[config.mk]
export PLATFORM = ihp-sg13g2
export DESIGN_NAME = lvdc_phase_gen
export DESIGN_NICKNAME = d
export VERILOG_FILES = /design/src/rtl/lvdc_phase_gen.sv
export SDC_FILE = /design/constraint.sdc
export NUM_CORES = 1
export LEC_CHECK = 0
export BUFFER_PORTS_ARGS = -buffer_cell sg13g2_buf_2
export CORE_AREA = 20 20 83 86
export CTS_BUF_LIST = sg13g2_buf_8 sg13g2_buf_16
export DETAILED_ROUTE_END_ITERATION = 12
export DIE_AREA = 0 0 103 106
export PLACE_DENSITY_LB_ADDON = 0.12
export SETUP_SLACK_MARGIN = 0.5
export SYNTH_ARGS = -nofsm -noshare
export SYNTH_HDL_FRONTEND = slang
export SYNTH_SLANG_ARGS = --single-unit
export TNS_END_PERCENT = 100
[constraint.sdc]
create_clock -name clk -period 1.3 [get_ports clk]
set_clock_uncertainty 0.15 [all_clocks]
set_input_delay 0.13 -clock clk [delete_from_list [all_inputs] [get_ports clk]]
set_output_delay 0.13 -clock clk [all_outputs]
set_load 0.05 [all_outputs]
[src/rtl/lvdc_phase_gen.sv]
// Bit-time phase generator for the LVDC timing chain: divides the master clock into
// bit times, emits one-cycle phase strobes and tracks the bit time within a word.
module lvdc_phase_gen #(
  parameter int PHASES_PER_BIT = 8,
  parameter int BITS_PER_WORD  = 14,
  parameter int V1_PHASE       = 1,
  parameter int V4_PHASE       = 4,
  parameter int Y5_PHASE       = 5,
  parameter int W7_PHASE       = 7
) (
  input  logic       clk,
  input  logic       rst,
  input  logic       run,
  input  logic       step,
  output logic       v1,
  output logic       v4mod1,
  output logic       y5,
  output logic       w7,
  output logic [3:0] phase,
  output logic [3:0] bit_time,
  output logic       word_strobe,
  output logic       halted
);

  if (PHASES_PER_BIT < 8 || PHASES_PER_BIT > 16 ||
      BITS_PER_WORD < 2 || BITS_PER_WORD > 16 ||
      V1_PHASE < 0 || V1_PHASE >= PHASES_PER_BIT ||
      V4_PHASE < 0 || V4_PHASE >= PHASES_PER_BIT ||
      Y5_PHASE < 0 || Y5_PHASE >= PHASES_PER_BIT ||
      W7_PHASE < 0 || W7_PHASE >= PHASES_PER_BIT ||
      V1_PHASE == V4_PHASE || V1_PHASE == Y5_PHASE || V1_PHASE == W7_PHASE ||
      V4_PHASE == Y5_PHASE || V4_PHASE == W7_PHASE || Y5_PHASE == W7_PHASE) begin : g_param_check
    $error("lvdc_phase_gen: illegal phase/word parameters");
  end

  typedef enum logic [1:0] {ST_HALT, ST_RUN, ST_STEP} state_e;

  localparam logic [3:0] LAST_PH  = 4'(PHASES_PER_BIT - 1);
  localparam logic [3:0] LAST_BIT = 4'(BITS_PER_WORD - 1);
  localparam logic [3:0] V1_P     = 4'(V1_PHASE);
  localparam logic [3:0] V4_P     = 4'(V4_PHASE);
  localparam logic [3:0] Y5_P     = 4'(Y5_PHASE);
  localparam logic [3:0] W7_P     = 4'(W7_PHASE);

  state_e     state_q, state_d;
  logic       run_q, step_q;
  logic [3:0] phase_q, phase_d;
  logic [3:0] bit_q, bit_d;
  logic       v1_q, v1_d, v4_q, v4_d, y5_q, y5_d, w7_q, w7_d;
  logic       word_q, word_d, halted_q, halted_d;
  logic       active_d;

  // run/step are captured first; the sequencer acts on the captured copies so
  // no output ever depends combinationally on an input.
  always_comb begin
    state_d = state_q;
    phase_d = phase_q;
    bit_d   = bit_q;
    if (state_q == ST_HALT) begin
      phase_d = 4'd0;
      if (run_q)       state_d = ST_RUN;
      else if (step_q) state_d = ST_STEP;
    end else if (phase_q == LAST_PH) begin
      phase_d = 4'd0;
      bit_d   = (bit_q == LAST_BIT) ? 4'd0 : bit_q + 4'd1;
      if (state_q == ST_STEP || !run_q) state_d = ST_HALT;
    end else begin
      phase_d = phase_q + 4'd1;
    end

    active_d = (state_d != ST_HALT);
    v1_d     = active_d && (phase_d == V1_P);
    v4_d     = active_d && (phase_d == V4_P);
    y5_d     = active_d && (phase_d == Y5_P);
    w7_d     = active_d && (phase_d == W7_P);
    word_d   = active_d && (phase_d == LAST_PH) && (bit_d == LAST_BIT);
    halted_d = !active_d;
  end

  always_ff @(posedge clk) begin
    if (rst) begin
      state_q  <= ST_HALT;
      run_q    <= 1'b0;
      step_q   <= 1'b0;
      phase_q  <= 4'd0;
      bit_q    <= 4'd0;
      v1_q     <= 1'b0;
      v4_q     <= 1'b0;
      y5_q     <= 1'b0;
      w7_q     <= 1'b0;
      word_q   <= 1'b0;
      halted_q <= 1'b1;
    end else begin
      state_q  <= state_d;
      run_q    <= run;
      step_q   <= step;
      phase_q  <= phase_d;
      bit_q    <= bit_d;
      v1_q     <= v1_d;
      v4_q     <= v4_d;
      y5_q     <= y5_d;
      w7_q     <= w7_d;
      word_q   <= word_d;
      halted_q <= halted_d;
    end
  end

  assign v1          = v1_q;
  assign v4mod1      = v4_q;
  assign y5          = y5_q;
  assign w7          = w7_q;
  assign phase       = phase_q;
  assign bit_time    = bit_q;
  assign word_strobe = word_q;
  assign halted      = halted_q;

endmodule

==> metrics.md, run 1 <==
| Metric | Value |
|---|---|
| Status | `finished clean` |
| VDD IR max | `8.267 mV` |
| Slew Limit Headroom | `93.71%` |
| Unrepaired setup endpoints after global routing | `yes` |
| CORE AREA | `0.003774 mm2` |
| Reg2reg setup slack | `0.24 ns` |
| Area leader, netlist | `dfrbpq_1` |
| Die Wd | `slightly above 100 um` |
| Count leader, synth | `dfrbpq_1` |
| Fmax | `943.0 MHz` |
| Antenna-violating nets left | `0` |
| Max stage delay on crit path | `between 0.15 and 0.2 ns` |
| Register area | `approximately 900 um2` |
| Final wirelength | `2.868 mm` |
| Worst hold slack | `0.03188 ns` |
| Worst skew pair latency | `0.14 ns` |
| Chip Height | `about 110 um` |
| Htree depth | `2` |
| Top post-synthesis cells by area | `dfrbpq_1, a21oi_1, nor3_1` |
| Global-route wire length before repair | `between 4 and 5 mm` |
| Seq/Total Area, Yosys | `around three fifths` |
| Most frequent cells after synthesis | `dfrbpq_1, a21oi_1, nor2_1` |
| Min Tclk post-route | `1.060 ns` |
| Fillers | `between 150 and 200` |
| CTS root buffer | `buf_8` |
| Area Growth Syn to Fin | `59.98%` |
| Final HPWL DP | `~1.8 mm` |
| WL/cell | `20.63 um` |
| Crit path DAT | `0.93 ns` |
| Critical Path RT | `approximately 1.2 ns` |
| Max Cap Viol | `0` |
| CTS tree | `built` |
| Worst Max-Slew Pin Slew | `about 0.16 ns` |
| Gr ovfl total | `0` |
| Final Hold Fails | `0` |
| #FFs+latches synth | `18` |
| Pwr Density | `563.2 mW/mm2` |
| Hold/Removal Path Class | `primary input to flip-flop` |
| Share of cells above drive strength 1 | `44.60%` |
| Slowest CP cell | `dfrbpq_2` |
| Via count | `approximately 670` |
| Sequential Power Share | `58.7%` |
| Yosys cell types | `24` |
| Footprint of the multi-input gates | `611.5 um2` |
| Critical-path cell list | `nand2b_2, buf_1, or3_1, nor3_2, and4_1` |
| Max FO, Critical Path | `3` |
| Row Count | `16` |
| Pins over their fanout limit | `0` |
| Worst Setup Start Kind | `flip-flop` |
| Combinational cell fraction of total power | `7.8%` |
| Vias per cell | `around 4.8` |
| Cell-internal power | `~1100 uW` |
| TNS Setup | `0 ns` |
| Routability cong. | `approximately 0.5` |
| Longest Clk Path Bufs | `2` |
| Ant. Diodes | `0` |
| Vias in the first global route | `648` |
| Fin. max-slew vios | `0` |
| Tapcells | `0` |
| Iteration-0 DRC Markers | `29` |
| Synth Instances | `76` |
| Initial Util | `38.80%` |
| Synth Warn # | `1` |
| Prevailing post-synth register cell | `dfrbpq_1` |
| Cell class contributing the biggest share of worst-path delay | `simple AND/OR/NAND/NOR gates` |
| Tcrit/Tclk final | `81.57%` |
| Initial antenna violation count | `0` |
| Syn avg cell area | `19.27 um2` |
| Nets | `142` |
| Crit. End Element | `flip-flop` |
| Clock slew at reported path FFs | `around 0.03 ns` |
| Sw Share | `15.83%` |
| GRT Total Usage | `3.612%` |
| Clock Power Share | `between 30% and 40%` |
| Ports | `18` |
| CP Class | `flip-flop to flip-flop` |
| Largest net degree at the start of global routing | `8` |
| Post-layout util | `between 60% and 70%` |
| Clock sinks | `18` |
| DRC | `0` |
| Critical path buffer and inverter count | `1` |
| Yosys top cell area share | `between 60% and 70%` |
| First-pass DRT Iterations | `4` |
| Switching power | `208.9 uW` |
| Synthesized area | `around 0.0015 mm2` |
| Port Buf Inserts | `17` |
| Die area | `roughly 0.011 mm2` |
| Leakage power | `0.1082 uW` |
| Final Setup Violations | `0` |
| Total CTS buffers | `5` |
## placed cells by master, fill, tap and decap left out, drive strengths merged
cell | synthesis | final
o21ai | 4 | 4
nor3 | 7 | 7
nand2b | 4 | 4
nor2b | 5 | 5
dlygate4sd3 | 0 | 2
buf | 2 | 43
and4 | 1 | 1
a21oi | 7 | 7
nor4 | 4 | 4
mux2 | 1 | 1
or3 | 1 | 1
and2 | 1 | 1
xnor2 | 3 | 3
nand2 | 3 | 3
inv | 3 | 6
tiehi | 1 | 18
nand3b | 1 | 1
nor2 | 7 | 7
or2 | 3 | 3
dfrbpq | 18 | 18
## final timing paths
| kind | start | to | cells past startpoint |
|---|---|---|---|
| min reg2reg | step_q | state_q[1] | 2 |
| max | phase[3] | word_strobe | 5 |
| min | rst | bit_time[1] | 2 |
| max reg2reg | phase[3] | word_strobe | 5 |
## cell type report
cell class	count	area share, %
multi-input cells	52	26.10
flip-flops and latches	18	38.42
repair buffers	40	23.47
tie cells	18	5.577
inverters	3	0.6971
clock inverters	3	0.6971
clock buffers	5	5.035
## sequential cells by signal, summed over array words and instances (netlist names)
register / cells
bit_time: 4
phase: 4
state_q: 2
halted: 1
run_q: 1
step_q: 1
v1: 1
v4mod1: 1
w7: 1
word_strobe: 1
y5: 1
## layer usage
| metal | wire length (um) | vias to the layer above | track usage (%) |
|---|---|---|---|
| Metal5 | 0 | - | 0 |
| Metal4 | 62 | 0 | 0 |
| Metal3 | 1080 | 12 | 5.168 |
| Metal2 | 1725 | 270 | 10.02 |
| Metal1 | - | 383 | - |
## power by group through the flow
stage	clock, uW	sequential, uW	combinational (uW)
6_report	442	775	103
5_1_grt	473	775	111
4_1_cts	454	774	80.6
3_5_place_dp	0	783	54.0
3_3_place_gp	0	783	53.6
2_1_floorplan	0	796	30.8
## per-stage QoR
step	worst slack (ns)	instance area [um2]	total power, uW	instances
finish	0.2395	2342	1319	139
global route	0.1912	2342	1360	139
CTS	0.2837	2148	1309	134
detailed placement	0.2390	1767	837.5	110
global placement	0.2732	1767	836.6	110
floorplan	0.2319	1631	826.4	93
## cells by family (layout without fill, tap and decap cells)
kind of cell | count (synthesis) | after routing | synth area share (%)
simple gates | 37 | 37 | 25.90
xor+xnor | 3 | 3 | 2.974
buf+inv | 5 | 51 | 2.354
flops | 18 | 18 | 60.22
other cells | 1 | 18 | 0.4957
compound gates | 11 | 11 | 6.815
mux | 1 | 1 | 1.239
## timing repair
action,4_1_cts,5_1_grt
gates resized for setup,18,20
hold buffers,2,0
endpoints found under the setup margin,19,21
setup buffers,14,5
cloned,0,0
hold endpoints to repair,2,0
pin swaps,7,4
(Power assumes the default switching activity.)
==> inputs of run 2 (changes only) <==
Clock period 1.3 ns to 0.9 ns, I/O delays scaled along.
==> metrics.md, run 2 (synthesis gave the netlist of run 1 again) <==
| Metric | Value |
|---|---|
| Cell class contributing the biggest share of worst-path delay | `simple AND/OR/NAND/NOR gates` |
| Fillers | `160` |
| Max FO, Critical Path | `6` |
| Worst setup margin | `-0.1187 ns` |
| Slowest CP cell | `dfrbpq_2` |
| Antenna-violating nets left | `0` |
| Post-layout util | `73.51%` |
| Worst Max-Slew Pin Slew | `0.1713 ns` |
| WL/cell | `20.14 um` |
| Metal2 Routed Length | `~1.7 mm` |
| Critical path buffer and inverter count | `2` |
| Leakage power | `0.09720 uW` |
| Failing checks | `negative hold slack, negative setup slack` |
| GRT Total Usage | `4.373%` |
| Chip Height | `between 100 and 150 um` |
| CORE AREA | `0.003774 mm2` |
| Top sig layer | `Metal4` |
| Unrepaired setup endpoints after global routing | `yes` |
| Tcrit/Tclk final | `113.2%` |
| Tapcells | `0` |
| DRC | `0` |
| Register area | `910.8 um2` |
| Area Growth Syn to Fin | `89.47%` |
| Iteration-0 DRC Markers | `26` |
| VDD IR max | `6.721 mV` |
| Gr ovfl total | `0` |
| Switching power | `311.4 uW` |
| Slew Limit Headroom | `93.17%` |
| Pins over their fanout limit | `0` |
| Via count | `721` |
| Fin. max-slew vios | `0` |
| Worst skew pair latency | `~0.14 ns` |
| Final wirelength | `2.981 mm` |
| Status | `finished, violations left` |
| Final Setup Violations | `11` |
| CTS root buffer | `buf_8` |
| Sequential Power Share | `57.9%` |
| Pwr Density | `699.7 mW/mm2` |
| Vias per cell | `4.872` |
| Initial Util | `38.80%` |
| Vias in the first global route | `770` |
| Clock Power Share | `32.9%` |
| Global-route wire length before repair | `5.061 mm` |
| Reg2reg setup slack | `-0.12 ns` |
| Die area | `0.01092 mm2` |
| CTS tree | `built` |
| Most frequent cells in the layout | `buf_8, tiehi, buf_1, dfrbpq_2` |
| Crit path DAT | `0.89 ns` |
| Ports | `18` |
| Combinational cell fraction of total power | `9.2%` |
| First-pass DRT Iterations | `4` |
| Critical Path RT | `about 0.77 ns` |
| Ant. Diodes | `0` |
| Metal3 wire len | `1.226 mm` |
| Worst Setup Start Kind | `flip-flop` |
| Critical-path cell list | `nand2b_2, buf_1, buf_2, nor3_2, nand2b_1, a21oi_2` |
| Port Buf Inserts | `17` |
| Clock slew at reported path FFs | `~0.030 ns` |
| Final HPWL DP | `between 1.5 and 2 mm` |
| Die Wd | `103 um` |
| Sw Share | `16.04%` |
| Crit. End Element | `flip-flop` |
| Htree depth | `2` |
| Share of cells above drive strength 1 | `a little over half` |
| Fmax | `981.6 MHz` |
| Nets | `152` |
| Most common cell after layout, fill and taps aside | `buf_8` |
| DR WL Metal4 | `89 um` |
| Longest Clk Path Bufs | `2` |
| Initial antenna violation count | `0` |
| Cell-internal power | `1629 uW` |
| CP Class | `flip-flop to flip-flop` |
| Hold/Removal Path Class | `primary input to flip-flop` |
| Worst hold slack | `-0.05067 ns` |
| Min Tclk post-route | `1.019 ns` |
| Clock sinks | `18` |
| Total CTS buffers | `5` |
| Max stage delay on crit path | `0.18 ns` |
| Row Count | `16` |
| Setup WS pre-CTS | `-0.1015 ns` |
| Largest net degree at the start of global routing | `8` |
| Final Hold Fails | `7` |
| Routability cong. | `about 0.47` |
| Footprint of the multi-input gates | `between 600 and 700 um2` |
| Max Cap Viol | `0` |
## run 2: power by group through the flow
| stage | Combinational, uW | Clock (uW) | Sequential [uW] |
|---|---|---|---|
| finish | 178 | 639 | 1120 |
| detailed placement | 95.1 | 0 | 1130 |
| global route | 193 | 682 | 1130 |
| global placement | 94.4 | 0 | 1130 |
| CTS | 166 | 649 | 1120 |
| floorplan | 51.6 | 0 | 1150 |
## run 2: repair_timing
item                       CTS  global route
gates resized for setup     68            11
hold endpoints to repair     7             7
pin swaps                   11             7
setup buffers                8             4
setup endpoints to repair   32            32
## run 2: per-stage QoR
step	area, um2	hold slack [ns]	total power (uW)	cells	TNS (ns)
after floorplan	1680	0.02839	1204	93	-1.021
after global placement	1918	0.09171	1224	129	-0.3455
after detailed placement	1918	0.09552	1225	129	-0.4695
after CTS	2660	-0.05610	1939	144	-0.5208
after global routing	2774	-0.05422	2000	148	-1.239
final	2774	-0.05067	1941	148	-0.7067
## run 2: cell type report
class / count / area share [%]
clock buffers: 5 / 4.251
clock inverters: 2 / 0.3924
inverters: 3 / 0.5886
multi-input cells: 52 / 22.63
flip-flops and latches: 18 / 32.83
tie cells: 18 / 4.709
repair buffers: 50 / 34.60
## run 2: layer usage
| metal | vias to the layer above | track usage (%) |
|---|---|---|
| Metal1 | 398 | - |
| Metal2 | 311 | 11.77 |
| Metal3 | 12 | 6.386 |
| Metal4 | 0 | 0.1839 |
| Metal5 | - | 0 |
## run 2: path summary, 6_finish.rpt
check | start | end | depth (start not counted)
max | phase[3] | state_q[0] | 6
min | run | run_q | 2
max reg2reg | phase[3] | state_q[0] | 6
min reg2reg | step_q | state_q[1] | 2
## run 2: worst register-to-register path, stage by stage, from the launching register on
cell	delay (ns)
dfrbpq_2	0.18
nand2b_2	0.15
buf_1	0.09
buf_2	0.08
nor3_2	0.09
nand2b_1	0.11
a21oi_2	0.05
==> inputs of run 3 (changes only) <==
Settings changed: ABC_AREA set to 1, BUFFER_PORTS_ARGS -buffer_cell sg13g2_buf_2 to not set, DONT_BUFFER_PORTS set to 1, HOLD_SLACK_MARGIN set to 0.03.
==> metrics.md, run 3 <==
| Metric | Value |
|---|---|
| Status | `finished, violations left` |
| Failing checks | `negative hold slack, negative setup slack` |
| Fmax | `roughly 900 MHz` |
| Clock Power Share | `approximately a third` |
| Most frequent cells after synthesis | `dfrbpq_1, nor2_1, inv_1` |
| Longest Clk Path Bufs | `2` |
| Final Setup Violations | `13` |
| Syn avg cell area | `17.83 um2` |
| Leakage power | `roughly 0.11 uW` |
| Final wirelength | `2.750 mm` |
| Htree depth | `2` |
| Footprint of the multi-input gates | `551.6 um2` |
| Combinational cell fraction of total power | `under 10%` |
| CORE AREA | `~0.0038 mm2` |
| Worst Max-Slew Pin Slew | `0.1549 ns` |
| WL/cell | `18.71 um` |
| Global-route wire length before repair | `4.082 mm` |
| Synth Instances | `80` |
| Nets | `150` |
| Reg2Reg Depth | `6` |
| Initial antenna violation count | `0` |
| Pins over their fanout limit | `0` |
| Worst Setup Start Kind | `flip-flop` |
| Slew Limit Headroom | `93.82%` |
| Tapcells | `0` |
| Reg2reg setup slack | `-0.19 ns` |
| Slowest CP cell | `dfrbpq_2` |
| Die Wd | `a little over 100 um` |
| Tcrit/Tclk final | `120.6%` |
| Area Growth Syn to Fin | `64.50%` |
| First-pass DRT Iterations | `4` |
| CTS tree | `built` |
| Most common cell after layout, fill and taps aside | `buf_1` |
| Sw Share | `about 16%` |
| Clock sinks | `18` |
| Worst Hold Path EP | `step_q` |
| Fin cells | `between 100 and 150` |
| Worst R2R End | `word_strobe` |
| Switching power | `293.2 uW` |
| Max Cap Viol | `0` |
| Hold/Removal Path Class | `primary input to flip-flop` |
| Vias in the first global route | `about 680` |
| Chip Height | `106 um` |
| CTS root buffer | `buf_8` |
| Count leader, synth | `dfrbpq_1` |
| Clock slew at reported path FFs | `around 0.030 ns` |
| Routability cong. | `0.4739` |
| Antenna-violating nets left | `0` |
| Most frequent cells in the layout | `buf_1, tiehi, dfrbpq_2, buf_8, nor2_2` |
| Prevailing post-synth register cell | `dfrbpq_1` |
| Port Buf Inserts | `0` |
| Area leader, netlist | `dfrbpq_1` |
| Final Hold Fails | `18` |
| Gr ovfl total | `0` |
| Via count | `676` |
| GRT Total Usage | `about 3.7%` |
| Iteration-0 DRC Markers | `70` |
| Unrepaired setup endpoints after global routing | `yes` |
| Synthesized area | `0.001426 mm2` |
| DRC | `0` |
| Min Tclk post-route | `1.085 ns` |
| Largest net degree at the start of global routing | `13` |
| Critical-path cell list | `nand3_1, nor3_2, nand4_1, nand2b_2, nand2_2, nor2_2` |
| Worst setup margin | `-0.1854 ns` |
| Cell-internal power | `1590 uW` |
| Pwr Density | `802.7 mW/mm2` |
| Ant. Diodes | `0` |
| CP Class | `flip-flop to flip-flop` |
| Crit. End Element | `flip-flop` |
| Crit path DAT | `0.96 ns` |
| Fillers | `200` |
| Worst hold slack | `-0.1479 ns` |
| Row Count | `16` |
| Register area | `910.8 um2` |
| Critical Path RT | `0.77 ns` |
| Placed cells | `126` |
| Initial Util | `37.79%` |
| Hold depth | `1` |
| Yosys top cell area share | `61.83%` |
| Synth Warn # | `1` |
| Final HPWL DP | `1.863 mm` |
| Die area | `roughly 0.011 mm2` |
| Share of cells above drive strength 1 | `between 40% and 50%` |
| Sequential Power Share | `60.4%` |
| Ports | `18` |
| Vias per cell | `4.599` |
| Fin. max-slew vios | `0` |
| FF-to-FF Start | `phase[2]` |
| Seq/Total Area, Yosys | `61.83%` |
| Max FO, Critical Path | `4` |
| Top post-synthesis cells by area | `dfrbpq_1, nor2_1, nor3_1` |
| Yosys cell types | `21` |
| Min-delay src | `rst` |
| VDD IR max | `8.566 mV` |
| Worst skew pair latency | `between 0.1 and 0.15 ns` |
| Total CTS buffers | `5` |
| Max stage delay on crit path | `0.20 ns` |
| #FFs+latches synth | `18` |
==> run 3: power by group through the flow <==
stage                     combinational, uW  clock, uW  sequential (uW)
final                                   115        630             1140
after global routing                    127        678             1140
after CTS                               107        648             1140
after detailed placement               70.2          0             1140
after global placement                 69.8          0             1140
after floorplan                        50.0          0             1150
==> run 3: worst max-delay path by stage <==
stage / start / end / slack (ns) / cells after the start
2_1_floorplan: phase[0] / word_strobe / -0.20 / 6
3_3_place_gp: phase[2] / word_strobe / -0.18 / 8
3_5_place_dp: phase[2] / word_strobe / -0.18 / 8
4_1_cts: phase[1] / word_strobe / -0.16 / 8
5_1_grt: phase[2] / word_strobe / -0.26 / 6
6_report: phase[2] / word_strobe / -0.19 / 6
==> run 3: per-layer routing <==
metal | track usage (%) | wire, um | vias up
Metal1 | - | - | 385
Metal2 | 9.563 | 1556 | 278
Metal3 | 5.431 | 1066 | 13
Metal4 | 0.3678 | 126 | 0
Metal5 | 0 | 0 | -
==> run 3: cell type report <==
class | instances | area share, %
Clock buffer | 5 | 5.027
Multi-Input combinational cell | 52 | 23.51
Sequential cell | 18 | 38.82
Clock inverter | 3 | 0.6961
Timing Repair Buffer | 43 | 24.13
Tie cell | 18 | 5.568
Inverter | 8 | 2.243
==> run 3: cell families (layout without fill, tap and decap cells) <==
kind of cell,after synthesis,after routing,synth area share [%]
simple gates,44,44,28.37
flops,18,18,61.83
buf+inv,9,59,3.690
compound gates,7,7,4.578
other cells,1,18,0.5089
xor+xnor,1,1,1.018
==> run 3: per-stage QoR <==
step	power, uW	area, um2	utilization (%)	TNS, ns	setup WS [ns]
after global routing	1945	2346	62.16	-2.300	-0.2559
after floorplan	1202	1622	-	-0.9167	-0.2036
after global placement	1214	1794	47.55	-1.096	-0.1777
final	1883	2346	62.16	-1.467	-0.1854
after CTS	1892	2201	58.32	-1.027	-0.1599
after detailed placement	1215	1794	47.55	-1.103	-0.1755
==> run 3: what timing repair did <==
action                     4_1_cts  5_1_grt
hold endpoints to repair        18       18
setup endpoints to repair       30       30
resized for setup               42       17
pin swaps                       10        6
setup buffers                    6        7
==> run 3: worst max-delay path, delay by kind of cell, from the launching register on <==
| kind | cells | cell delay [ns] |
|---|---|---|
| simple gates | 6 | 0.62 |
| flops | 1 | 0.20 |
